==> src/rtl/seg7_pkg.sv <==
// Shared 7-segment constants and decode helpers.
// Segment order is abcdefg, bit6 = a.
package seg7_pkg;

  localparam logic [6:0] SEG_0 = 7'b1111110;
  localparam logic [6:0] SEG_1 = 7'b0110000;
  localparam logic [6:0] SEG_2 = 7'b1101101;
  localparam logic [6:0] SEG_3 = 7'b1111001;
  localparam logic [6:0] SEG_4 = 7'b0110011;
  localparam logic [6:0] SEG_5 = 7'b1011011;
  localparam logic [6:0] SEG_6 = 7'b1011111;
  localparam logic [6:0] SEG_7 = 7'b1110000;
  localparam logic [6:0] SEG_8 = 7'b1111111;
  localparam logic [6:0] SEG_9 = 7'b1111011;

  // Returns {valid, bcd}.
  function automatic logic [4:0] seg_to_bcd(
    input logic [6:0] seg
  );
    logic [4:0] r;
    r = '0;
    unique case (seg)
      SEG_0:   r = {1'b1, 4'd0};
      SEG_1:   r = {1'b1, 4'd1};
      SEG_2:   r = {1'b1, 4'd2};
      SEG_3:   r = {1'b1, 4'd3};
      SEG_4:   r = {1'b1, 4'd4};
      SEG_5:   r = {1'b1, 4'd5};
      SEG_6:   r = {1'b1, 4'd6};
      SEG_7:   r = {1'b1, 4'd7};
      SEG_8:   r = {1'b1, 4'd8};
      SEG_9:   r = {1'b1, 4'd9};
      default: r = '0;
    endcase
    return r;
  endfunction

  // Returns {ok, idx}.
  function automatic logic [3:0] onehot_index(
    input logic [7:0] sel
  );
    logic [3:0] r;
    r = '0;
    for (int i = 0; i < 8; i++) begin
      if (sel[i]) r[2:0] = 3'(i);
    end
    r[3] = $onehot(sel);
    return r;
  endfunction

endpackage

==> src/rtl/seg7_pattern_decode.sv <==
// Combinational abcdefg -> BCD decode.
// valid is low for any pattern that is not 0-9.
module seg7_pattern_decode
  import seg7_pkg::*;
(
  input  logic [6:0] seg,
  output logic       valid,
  output logic [3:0] bcd
);

  assign {valid, bcd} = seg_to_bcd(seg);

endmodule

==> src/rtl/seg7_scan_decoder.sv <==
// Rebuilds per-digit BCD values from a multiplexed
// 7-segment display bus.
module seg7_scan_decoder
  import seg7_pkg::*;
#(
  parameter int N_DIGITS       = 4,
  parameter int STABLE_CYCLES  = 3,
  parameter int SEG_ACTIVE_LOW = 0
) (
  input  logic                  clk,
  input  logic                  rst,
  input  logic [N_DIGITS-1:0]   iSel,
  input  logic [6:0]            abcdefg,
  output logic [4*N_DIGITS-1:0] oBCD,
  output logic [N_DIGITS-1:0]   oValid,
  output logic                  oNew,
  output logic [2:0]            oDigit,
  output logic                  oErr,
  output logic [7:0]            oErrCount,
  output logic                  oFrame,
  output logic                  oFrameOk
);

  localparam int CW = $clog2(STABLE_CYCLES + 1);
  localparam logic [CW-1:0] CNT_MAX = CW'(STABLE_CYCLES);
  localparam logic [CW-1:0] CNT_CAP = CW'(STABLE_CYCLES - 1);

  logic [6:0]          seg_in;
  logic [N_DIGITS-1:0] sel_q;
  logic [6:0]          seg_q;
  logic [CW-1:0]       cnt;
  logic [CW-1:0]       cnt_next;
  logic [N_DIGITS-1:0] seen;
  logic [N_DIGITS-1:0] seen_next;
  logic [N_DIGITS-1:0] hit;
  logic [N_DIGITS-1:0] valid_next;
  logic [4*N_DIGITS-1:0] bcd_next;
  logic [3:0]          oh_q;
  logic                stable;
  logic                capture;
  logic                frame;
  logic                dec_valid;
  logic [3:0]          dec_bcd;

  assign seg_in = (SEG_ACTIVE_LOW != 0) ? ~abcdefg : abcdefg;
  assign oh_q   = onehot_index(8'(sel_q));

  assign stable = (iSel == sel_q) && (seg_in == seg_q)
                  && $onehot(iSel);

  // Capture exactly once, on the step into saturation.
  assign capture = stable && oh_q[3] && (cnt == CNT_CAP);

  seg7_pattern_decode u_dec (
    .seg   (seg_q),
    .valid (dec_valid),
    .bcd   (dec_bcd)
  );

  always_comb begin
    cnt_next   = '0;
    hit        = '0;
    valid_next = oValid;
    bcd_next   = oBCD;
    if (stable) begin
      cnt_next = (cnt == CNT_MAX) ? cnt : cnt + CW'(1);
    end
    for (int i = 0; i < N_DIGITS; i++) begin
      hit[i] = capture && (oh_q[2:0] == 3'(i));
      if (hit[i]) begin
        valid_next[i] = dec_valid;
        if (dec_valid) bcd_next[4*i +: 4] = dec_bcd;
      end
    end
    seen_next = seen | hit;
    frame     = capture && (&seen_next);
  end

  always_ff @(posedge clk) begin
    if (rst) begin
      sel_q     <= '0;
      seg_q     <= '0;
      cnt       <= '0;
      seen      <= '0;
      oBCD      <= '0;
      oValid    <= '0;
      oNew      <= 1'b0;
      oDigit    <= '0;
      oErr      <= 1'b0;
      oErrCount <= '0;
      oFrame    <= 1'b0;
      oFrameOk  <= 1'b0;
    end else begin
      sel_q    <= iSel;
      seg_q    <= seg_in;
      cnt      <= cnt_next;
      oBCD     <= bcd_next;
      oValid   <= valid_next;
      oNew     <= capture;
      oErr     <= capture && !dec_valid;
      oFrame   <= frame;
      oFrameOk <= frame && (&valid_next);
      seen     <= frame ? '0 : seen_next;
      if (capture) oDigit <= oh_q[2:0];
      if (capture && !dec_valid && oErrCount != 8'hFF) begin
        oErrCount <= oErrCount + 8'd1;
      end
    end
  end

endmodule

==> config.mk <==
export PLATFORM = ihp-sg13g2
export DESIGN_NAME = seg7_scan_decoder
export DESIGN_NICKNAME = d
export VERILOG_FILES = /design/src/rtl/seg7_pkg.sv /design/src/rtl/seg7_pattern_decode.sv /design/src/rtl/seg7_scan_decoder.sv
export SDC_FILE = /design/constraint.sdc
export NUM_CORES = 1
export LEC_CHECK = 0
export ABC_AREA = 1
export BUFFER_PORTS_ARGS = -buffer_cell sg13g2_buf_2
export CAP_MARGIN = 25
export CORE_ASPECT_RATIO = 0.5
export CORE_UTILIZATION = 50
export CTS_CLUSTER_SIZE = 5
export DETAILED_ROUTE_END_ITERATION = 12
export PLACE_DENSITY_LB_ADDON = 0.2
export SKIP_CTS_REPAIR_TIMING = 1
export SLEW_MARGIN = 25
export SYNTH_ARGS = -nofsm -noshare
export SYNTH_HDL_FRONTEND = slang
export SYNTH_HIERARCHICAL = 1
export SYNTH_SLANG_ARGS = --single-unit
==> constraint.sdc <==
create_clock -name clk -period 2.9 [get_ports clk]
set_input_delay 0.29 -clock clk [delete_from_list [all_inputs] [get_ports clk]]
set_output_delay 0.29 -clock clk [all_outputs]
set_load 0.02 [all_outputs]
==> key figures, run 1 <==
Run status
  • Outcome: completed

Finish
  • Synth-to-layout area growth: 21.06%
  • Inserted Diodes: 0
  • Filler instances: around 510
  • Multi-input logic area: 0.002019 sq mm
  • Most frequent cells in the layout: 51 x dfrbpq_1, 51 x tiehi, 46 x buf_2
  • Share of layout cells above drive strength 1: 20.51%
  • Reg area: 0.002498 sq mm
  • Layout Nets: 444

Synthesis
  • Post-synthesis register bit count: 51
  • Dominant cells by area after synthesis: dfrbpq_1 52%, nor2_1 6.0%, nand2_1 5.5%
  • Syn Inst Count: 324
  • Synthesized area: 0.004841 sq mm
  • Avg Inst Size Synth: between 10 and 15 sq um
  • Yosys cell types: 27
  • Synth top area share: 51.61%
  • Synthesis warning total: 4
  • Register area share after synthesis: 51.61%
  • Area leader, netlist: dfrbpq_1

Clocking
  • Clock Latency Late Sink: 170 ps
  • CTS tree: built
  • Root Driver: buf_8
  • CTS max path bufs: 2
  • Clock slew at reported path FFs: 30 ps
  • # clock sinks: 51
  • CTS buffer count: 9
  • H-tree Lvls: 3

Detailed routing
  • # DRC: 0
  • Routed length on Metal4: 200 um
  • DR WL/cell: 19.96 um
  • Routed Metal2 length: 4.369 mm
  • Routed via count: 2212
  • ANT nets after route: 0
  • Metal3 WL post-DR: 4.092 mm
  • Initial DRC Count: ~140
  • WL final: 8.662 mm
  • First-pass DRT Iterations: 6
  • Via density: 5.097

Global route
  • Residual overflow from global routing: 0
  • First-pass GRT wire length: 14.58 mm
  • Largest net degree at the start of global routing: 9
  • Initial antenna violation count: 0
  • Vias in the first global route: 2361
  • Overall routing resource usage: 6.947%

Worst setup path
  • Cell Chain, Critical Path: inv_4, nand2_2, nand2_2, nor2_2, nand3_1, nor2_2, nand3_1, nand2b_2, nand3_1, nor2_2, nor2b_2
  • Worst path depth: 11
  • Critical path type: flop to flop
  • WP data arrival: 1600 ps
  • Reg2Reg Depth: 11
  • Crit-path max cell delay: 270 ps
  • Crit path max-delay family: simple AND/OR/NAND/NOR gates
  • CP required: between 2000 and 3000 ps
  • Slowest-stage cell, CP: dfrbpq_1
  • Worst path bufs/invs: 1
  • Crit Path Max Fanout: 7
  • Worst setup EP type: flop
  • CP Launch Type: flop

Run
  • MaxCap Viol Count: 0

Place
  • RePlAce Congestion: 0.5022
  • Post-DP HPWL: 7.100 mm
  • Port Buffers: 46

Pwr
  • Int Power: 1.216 mW
  • Leakage power: about 250 nW
  • Comb power frac: 4.5%
  • Switching Share: 15.42%
  • Power Dens Cells: 245.4 mW/mm^2
  • Net Sw Power: 221.7 uW
  • Seq pwr share: about 67%
  • Part of the power in the clock network: between 20 and 30%
  • Maximum vdd drop: 2510 uV

Floorplanning
  • Die height: 104.6 um
  • CORE AREA: ~0.0094 sq mm
  • Die ar.: ~0.018 sq mm
  • Placement Rows: 18
  • Effective utilization at floorplan: 51.29%
  • # IOs: 48
  • Die W: about 170 um
  • Tap cells: 0

Timing
  • Max Freq: around 650 MHz
  • Final Setup Violations: 0
  • Worst Tran Pin Value: 232.0 ps
  • Min Tclk post-route: 1547 ps
  • Slew margin rel.: 90.75%
  • TNS Setup: 0 ps
  • Count of final hold-check violations: 0
  • Worst hold slack: 274.8 ps
  • Max Clock Skew: 4.466 ps
  • Pins Over Slew Limit: 0
  • Unrepaired setup endpoints after global routing: no
  • Crit share post-route: between 50% and 60%
  • Max-fanout violation count: 0

Min path
  • Hold Path Depth: 2
  • Hold Path Class: primary input to flop
-- Yosys cell counts --
| master | instances |
|---|---|
| and2_1 | 2 |
| buf_1 | 6 |
| inv_4 | 1 |
| a22oi_1 | 1 |
| nand2_2 | 12 |
| nand4_1 | 4 |
| nor2_1 | 40 |
| nand2b_2 | 2 |
| nor3_2 | 2 |
| a21oi_2 | 1 |
| xor2_1 | 5 |
| xnor2_1 | 9 |
| a21oi_1 | 27 |
| nand2b_1 | 9 |
| nor2_2 | 9 |
| o21ai_1 | 16 |
| inv_2 | 5 |
| nor2b_2 | 2 |
| nor2b_1 | 8 |
| tielo | 1 |
| inv_1 | 40 |
| nand3_1 | 13 |
| dfrbpq_1 | 51 |
| nor3_1 | 17 |
| tiehi | 1 |
| nand3b_1 | 3 |
| nand2_1 | 37 |
-- through the flow --
stage | std cells | worst slack, ps | utilization (%) | power [mW] | instance area (sq um)
after floorplan | 374 | 1568 | - | 1.019 | 5204
after global placement | 420 | 1315 | 59.55 | 1.035 | 5621
after detailed placement | 420 | 1278 | 59.55 | 1.038 | 5621
after CTS | 434 | 1369 | 62.09 | 1.450 | 5861
after global routing | 434 | 1157 | 62.09 | 1.489 | 5861
final | 434 | 1353 | 62.09 | 1.438 | 5861
-- state kept, by name (all words and copies together), names as in the netlist --
name       cells
oBCD          16
oValid         4
oFrame         1
oErr           1
seen           4
oErrCount      8
oNew           1
cnt            2
sel_q          4
oFrameOk       1
oDigit         2
seg_q          7
-- power by group through the flow --
| stage | clock, mW | sequential, mW | combinational, mW |
|---|---|---|---|
| 2_1_floorplan | 0 | 0.973 | 0.0460 |
| 3_3_place_gp | 0 | 0.974 | 0.0615 |
| 3_5_place_dp | 0 | 0.974 | 0.0635 |
| 4_1_cts | 0.422 | 0.965 | 0.0636 |
| 5_1_grt | 0.450 | 0.965 | 0.0737 |
| 6_report | 0.408 | 0.965 | 0.0653 |
-- layer usage --
layer,vias up,GRT usage [%],part of all wire (%)
Metal4,0,0,2.3
Metal3,30,11.77,47
Metal5,-,0,0
Metal1,1232,-,-
Metal2,950,16.65,50
-- layout make-up --
type / count / share of cell area, %
clock buffer: 9 / 3.622
sequential: 51 / 42.63
clock inverter: 5 / 0.4644
tie: 52 / 6.440
multi-input combinational: 219 / 34.46
inverter: 46 / 4.520
timing repair buffer: 52 / 7.864
-- path summary, 6_finish.rpt --
kind	slack (ps)	from	endpoint
worst max-delay path	1350	sel_q[3]	oFrameOk
worst min-delay path	270	rst	sel_q[1]
worst max register to register	1350	sel_q[3]	oFrameOk
worst min register to register	290	oDigit[0]	oDigit[0]
-- logic make-up after synthesis --
| logic type | after synthesis | share of synthesized area [%] |
|---|---|---|
| compound gates | 45 | 8.582 |
| xor+xnor | 14 | 4.198 |
| buf+inv | 52 | 6.372 |
| flops | 51 | 51.61 |
| other cells | 2 | 0.2999 |
| simple gates | 160 | 28.94 |
Power figures use the tool's default switching activity.
==> run 2, diff against run 1 <==
==> constraint.sdc (replaced) <==
create_clock -name clk -period 1.3 [get_ports clk]
set_input_delay 0.13 -clock clk [delete_from_list [all_inputs] [get_ports clk]]
set_output_delay 0.13 -clock clk [all_outputs]
set_load 0.02 [all_outputs]
==> run 2 against run 1 <==
- the run now ends with setup timing unresolved
- sequential cell count stayed put
- combinational power grew to 2.8 times the previous value
- global-route usage is 0.25 points higher
- sequential power is 120% higher
==> key figures, run 2 (synthesis gave the netlist of run 1 again) <==
Pwr
  • Maximum vdd drop: 11110 uV
  • Pwr Total: 3.250 mW
  • Power Dens Cells: 483.9 mW/mm^2
  • Leakage power: 211.1 nW

Global route
  • Largest net degree at the start of global routing: 9
  • Residual overflow from global routing: 0
  • Overall routing resource usage: under 10%
  • Vias in the first global route: 2504
  • Initial antenna violation count: 0
  • First-pass GRT wire length: 14.93 mm

Worst setup path
  • Cell Chain, Critical Path: xnor2_1, nand2_2, nor2_2, nand2_2, nor2_2, buf_1, nand2_2, nor3_2, buf_1, and2_1, nor2_1, nor3_1
  • CP Launch Type: flop
  • Slowest-stage cell, CP: dfrbpq_2
  • Worst path bufs/invs: 2
  • Crit path max-delay family: simple AND/OR/NAND/NOR gates
  • WP data arrival: 1480 ps
  • Reg2Reg Depth: 12
  • Critical Path Most Common Cell: nand2_2
  • CP required: 1340 ps
  • Crit-path max cell delay: 210 ps
  • Worst setup EP type: flop
  • R2R Setup Slk: -140 ps
  • Crit Path Max Fanout: 5
  • Worst path depth: 12
  • Critical path type: flop to flop

Detailed routing
  • Initial DRC Count: 110
  • ANT nets after route: 0
  • First-pass DRT Iterations: 4
  • Via density: between 4 and 5
  • Routed via count: 2550
  • # DRC: 0
  • WL final: 9.834 mm
  • DR WL/cell: between 15 and 20 um

Finish
  • Layout Nets: 524
  • Inserted Diodes: 0
  • Multi-input logic area: 0.002185 sq mm
  • Share of layout cells above drive strength 1: 28.79%
  • Cell Count, Final, Fillers Out: 514
  • Most frequent cells in the layout: 74 x buf_1, 54 x buf_2, 51 x tiehi
  • Top reg by flops: oBCD
  • Commonest non-fill, non-tap cell in the layout: buf_1
  • Largest register FFs: 16
  • Reg area: 0.002513 sq mm
  • Synth-to-layout area growth: 38.72%
  • Finished Cell Area: 0.006715 sq mm
  • Filler instances: 448
  • Largest registers: oBCD x16, oErrCount x8, seg_q x7
  • Post-layout util: 71.15%

Clocking
  • H-tree Lvls: 3
  • CTS tree: built
  • Root Driver: buf_8
  • # clock sinks: 51
  • CTS max path bufs: 2
  • CTS buffer count: 9
  • Clock slew at reported path FFs: 30 ps
  • Clock Latency Late Sink: around 170 ps

Floorplanning
  • # IOs: 48
  • Die height: 104.6 um
  • Effective utilization at floorplan: around half
  • CORE AREA: 0.009439 sq mm
  • Die W: between 150 and 200 um
  • Placement Rows: 18
  • Tap cells: 0
  • Die ar.: 0.01821 sq mm

Timing
  • Worst Tran Pin Value: 206.7 ps
  • Min Tclk post-route: 1443 ps
  • Pins Over Slew Limit: 0
  • Max Freq: 693.1 MHz
  • Unrepaired setup endpoints after global routing: yes
  • TNS Setup: -2179 ps
  • Count of final hold-check violations: 0
  • Max Clock Skew: 2.312 ps
  • Slew margin rel.: 91.76%
  • Crit share post-route: 111.0%
  • Max-fanout violation count: 0
  • Worst hold slack: 120.5 ps
  • Final Setup Violations: 31
  • Setup WS post-layout: -142.9 ps

Place
  • Cells after DPL: between 400 and 500
  • Dpl cell area: 0.006111 sq mm
  • RePlAce Congestion: 0.5025
  • Post-DP HPWL: 7.492 mm
  • Port Buffers: 46
  • Place WS: -147.9 ps

Run status
  • Failing checks: setup timing
  • Outcome: complete, but fails checks

Min path
  • Hold Path Class: primary input to flop
  • Hold Path Depth: 3

Run
  • MaxCap Viol Count: 0
run 2: cell types whose count changed in the layout (fill, tap and decap cells not counted), moves of 3 or more:
cell / before / now
dfrbpq_2: 0 / 8
buf_1: 6 / 74
inv_1: 45 / 42
buf_2: 46 / 54
nor3_1: 17 / 9
nand2_2: 12 / 24
nor2_2: 9 / 22
nor3_2: 2 / 10
nand2_1: 37 / 25
nor2_1: 40 / 27
inv_4: 1 / 6
buf_8: 9 / 12
dfrbpq_1: 51 / 43
run 2: worst paths after layout:
path,from,end
setup / recovery,seg_q[2],oErrCount[1]
hold / removal,abcdefg[1],seg_q[1]
setup reg to reg,seg_q[2],oErrCount[1]
hold reg to reg,oDigit[0],oDigit[0]
run 2: cell type report:
class | instances | share of cell area (%)
clock buffers | 9 | 3.161
clock inverters | 5 | 0.4053
inverters | 46 | 4.296
multi-input cells | 219 | 32.53
flip-flops and latches | 51 | 37.42
tie cells | 52 | 5.620
repair buffers | 132 | 16.56
run 2: metal layers:
layer / track usage (%) / share of wire [%] / wire length (um) / vias to the layer above
Metal1: - / - / - / 1388
Metal2: 17.95 / 52 / 5080 / 1098
Metal3: 11.68 / 45 / 4438 / 64
Metal4: 0 / 3.2 / 315 / 0
Metal5: 0 / 0 / 0 / -
run 2: tightest hold or removal path, cell delays in order:
cell,delay [ps]
buf_2,60
inv_2,40
nor2_1,30
run 2: power by group:
group          internal, mW  switching (mW)
logic                0.0737           0.110
registers              2.14          0.0108
clock network         0.521           0.389
total                  2.74           0.510
==> run 3, diff against run 2 <==
==> constraint.sdc (replaced) <==
create_clock -name clk -period 1.72 [get_ports clk]
set_input_delay 0.172 -clock clk [delete_from_list [all_inputs] [get_ports clk]]
set_output_delay 0.172 -clock clk [all_outputs]
set_load 0.02 [all_outputs]
==> run 3 against run 2 <==
- clock-buffer cell count stayed put
- via count decreased by 12%
- wire length decreased by 14%
- non-clock buffer count down 80
- maximum frequency fell by 3.6%
- sequential share of layout area up 5.2 points
- utilization shrank 9.1 points
- the run now ends clean
- cell count shrank 16%
- sequential power decreased by 25%
- critical endpoint is now oFrameOk
- hold slack better by 36 ps
- first-iteration DRC count grew 12%
==> key figures, run 3 (synthesis gave the netlist of run 1 again) <==
Detailed routing
  • ANT nets after route: 0
  • Initial DRC Count: about 120
  • # DRC: 0
  • Via density: 5.164
  • Routed via count: 2241
  • First-pass DRT Iterations: 4
  • DR WL/cell: 19.45 um
  • WL final: 8.442 mm

Min path
  • Hold Path Class: primary input to flop
  • Hold Path Depth: 3
  • Worst hold endpoint: seg_q[1]
  • HP Start: abcdefg[1]

Global route
  • Initial antenna violation count: 0
  • Largest net degree at the start of global routing: 9
  • Vias in the first global route: 2287
  • Residual overflow from global routing: 0
  • First-pass GRT wire length: 13.90 mm
  • Overall routing resource usage: between 6 and 7%

Finish
  • Top reg by flops: oBCD
  • Largest registers: oBCD x16, oErrCount x8, seg_q x7
  • Filler instances: roughly 510
  • Synth-to-layout area growth: 21.06%
  • Largest register FFs: 16
  • Share of layout cells above drive strength 1: 20.51%
  • Layout Nets: ~440
  • Cell Count, Final, Fillers Out: about 430
  • Inserted Diodes: 0
  • Finished Cell Area: 0.005861 sq mm
  • Most frequent cells in the layout: 51 x dfrbpq_1, 51 x tiehi, 46 x buf_2

Timing
  • TNS Setup: 0 ps
  • Max-fanout violation count: 0
  • Max Freq: 668.4 MHz
  • Pins Over Slew Limit: 0
  • Final Setup Violations: 0
  • Crit share post-route: approximately 87%
  • Setup WS post-layout: 224.0 ps
  • Min Tclk post-route: 1496 ps
  • Worst Tran Pin Value: 234.5 ps
  • Count of final hold-check violations: 0
  • Unrepaired setup endpoints after global routing: no
  • Max Clock Skew: 3.528 ps
  • Slew margin rel.: between 90% and 100%

Floorplanning
  • Effective utilization at floorplan: about half
  • CORE AREA: approximately 0.0094 sq mm
  • # IOs: 48
  • Die W: roughly 170 um
  • Placement Rows: 18
  • Tap cells: 0
  • Die height: 104.6 um
  • Die ar.: about 0.018 sq mm

Clocking
  • CTS tree: built
  • H-tree Lvls: 3
  • CTS buffer count: 9
  • CTS max path bufs: 2
  • Clock slew at reported path FFs: 30 ps
  • # clock sinks: 51
  • Clock Latency Late Sink: 170 ps
  • Root Driver: buf_8

Place
  • RePlAce Congestion: ~0.50
  • Port Buffers: 46
  • Dpl cell area: between 0.005 and 0.006 sq mm
  • Cells after DPL: 420
  • Place WS: 235.9 ps
  • Post-DP HPWL: 6.849 mm

Worst setup path
  • CP Launch Type: flop
  • Critical path type: flop to flop
  • Crit Path Max Fanout: 7
  • Worst setup EP type: flop
  • CP required: between 1500 and 2000 ps
  • Reg2Reg Depth: 10
  • Critical R2R Launch: seg_q[6]
  • FF-to-FF End: oFrameOk
  • R2R Setup Slk: about 220 ps
  • WP data arrival: approximately 1600 ps

Pwr
  • Power Dens Cells: 413.0 mW/mm^2
  • Leakage power: 251.6 nW
  • Maximum vdd drop: 3741 uV

Run status
  • Outcome: completed

Run
  • MaxCap Viol Count: 0
-- run 3: changes by cell type in the layout (fill, tap and decap cells not counted), sizes merged --
cell / change
buf: -80
-- run 3: power breakdown --
part | switching (mW) | total, mW | internal, mW
clock network | 0.290 | 0.684 | 0.394
registers | 0.0107 | 1.63 | 1.62
logic | 0.0690 | 0.109 | 0.0401
total | 0.369 | 2.42 | 2.05
-- run 3: routing by layer --
metal | track usage [%] | vias up | part of all wire [%] | wire length (um)
Metal4 | 0 | 2 | 2.6 | 221
Metal2 | 15.69 | 965 | 49 | 4109
Metal1 | - | 1228 | - | -
Metal3 | 11.66 | 46 | 49 | 4103
Metal5 | 0 | - | 0.083 | 7
-- run 3: worst max-delay path, stage by stage, from the launching register on --
cell	delay (ps)
dfrbpq_1	250
xnor2_1	130
nand2_1	70
nor2_1	80
nand2_2	90
nor2_2	130
nand3_1	170
nand2b_2	60
nand3_1	120
nor2_2	130
nor2b_2	130
-- run 3: worst max-delay path by stage --
stage	cells past startpoint	to	slack (ps)	startpoint
3_3_place_gp	13	oFrameOk	230	iSel[3]
6_report	10	oFrameOk	220	seg_q[6]
3_5_place_dp	13	oFrameOk	240	iSel[3]
4_1_cts	10	oFrameOk	230	seg_q[6]
5_1_grt	12	oFrameOk	40	sel_q[3]
2_1_floorplan	11	oFrameOk	450	sel_q[3]
-- run 3: cell type report --
cell class,count,area [sq um],area share [%]
Tie cell,52,377.4,6.440
Multi-Input combinational cell,219,2019,34.46
Inverter,46,264.9,4.520
Timing Repair Buffer,52,460.9,7.864
Clock buffer,9,212.3,3.622
Clock inverter,5,27.22,0.4644
Sequential cell,51,2498,42.63
-- run 3: per-stage QoR --
stage	utilization (%)	power, mW	hold WS [ps]
after CTS	62.09	2.435	146.1
after global placement	59.55	1.745	279.9
final	62.09	2.420	156.3
after floorplan	-	1.717	256.9
after global routing	62.09	2.506	146.8
after detailed placement	59.55	1.749	279.4
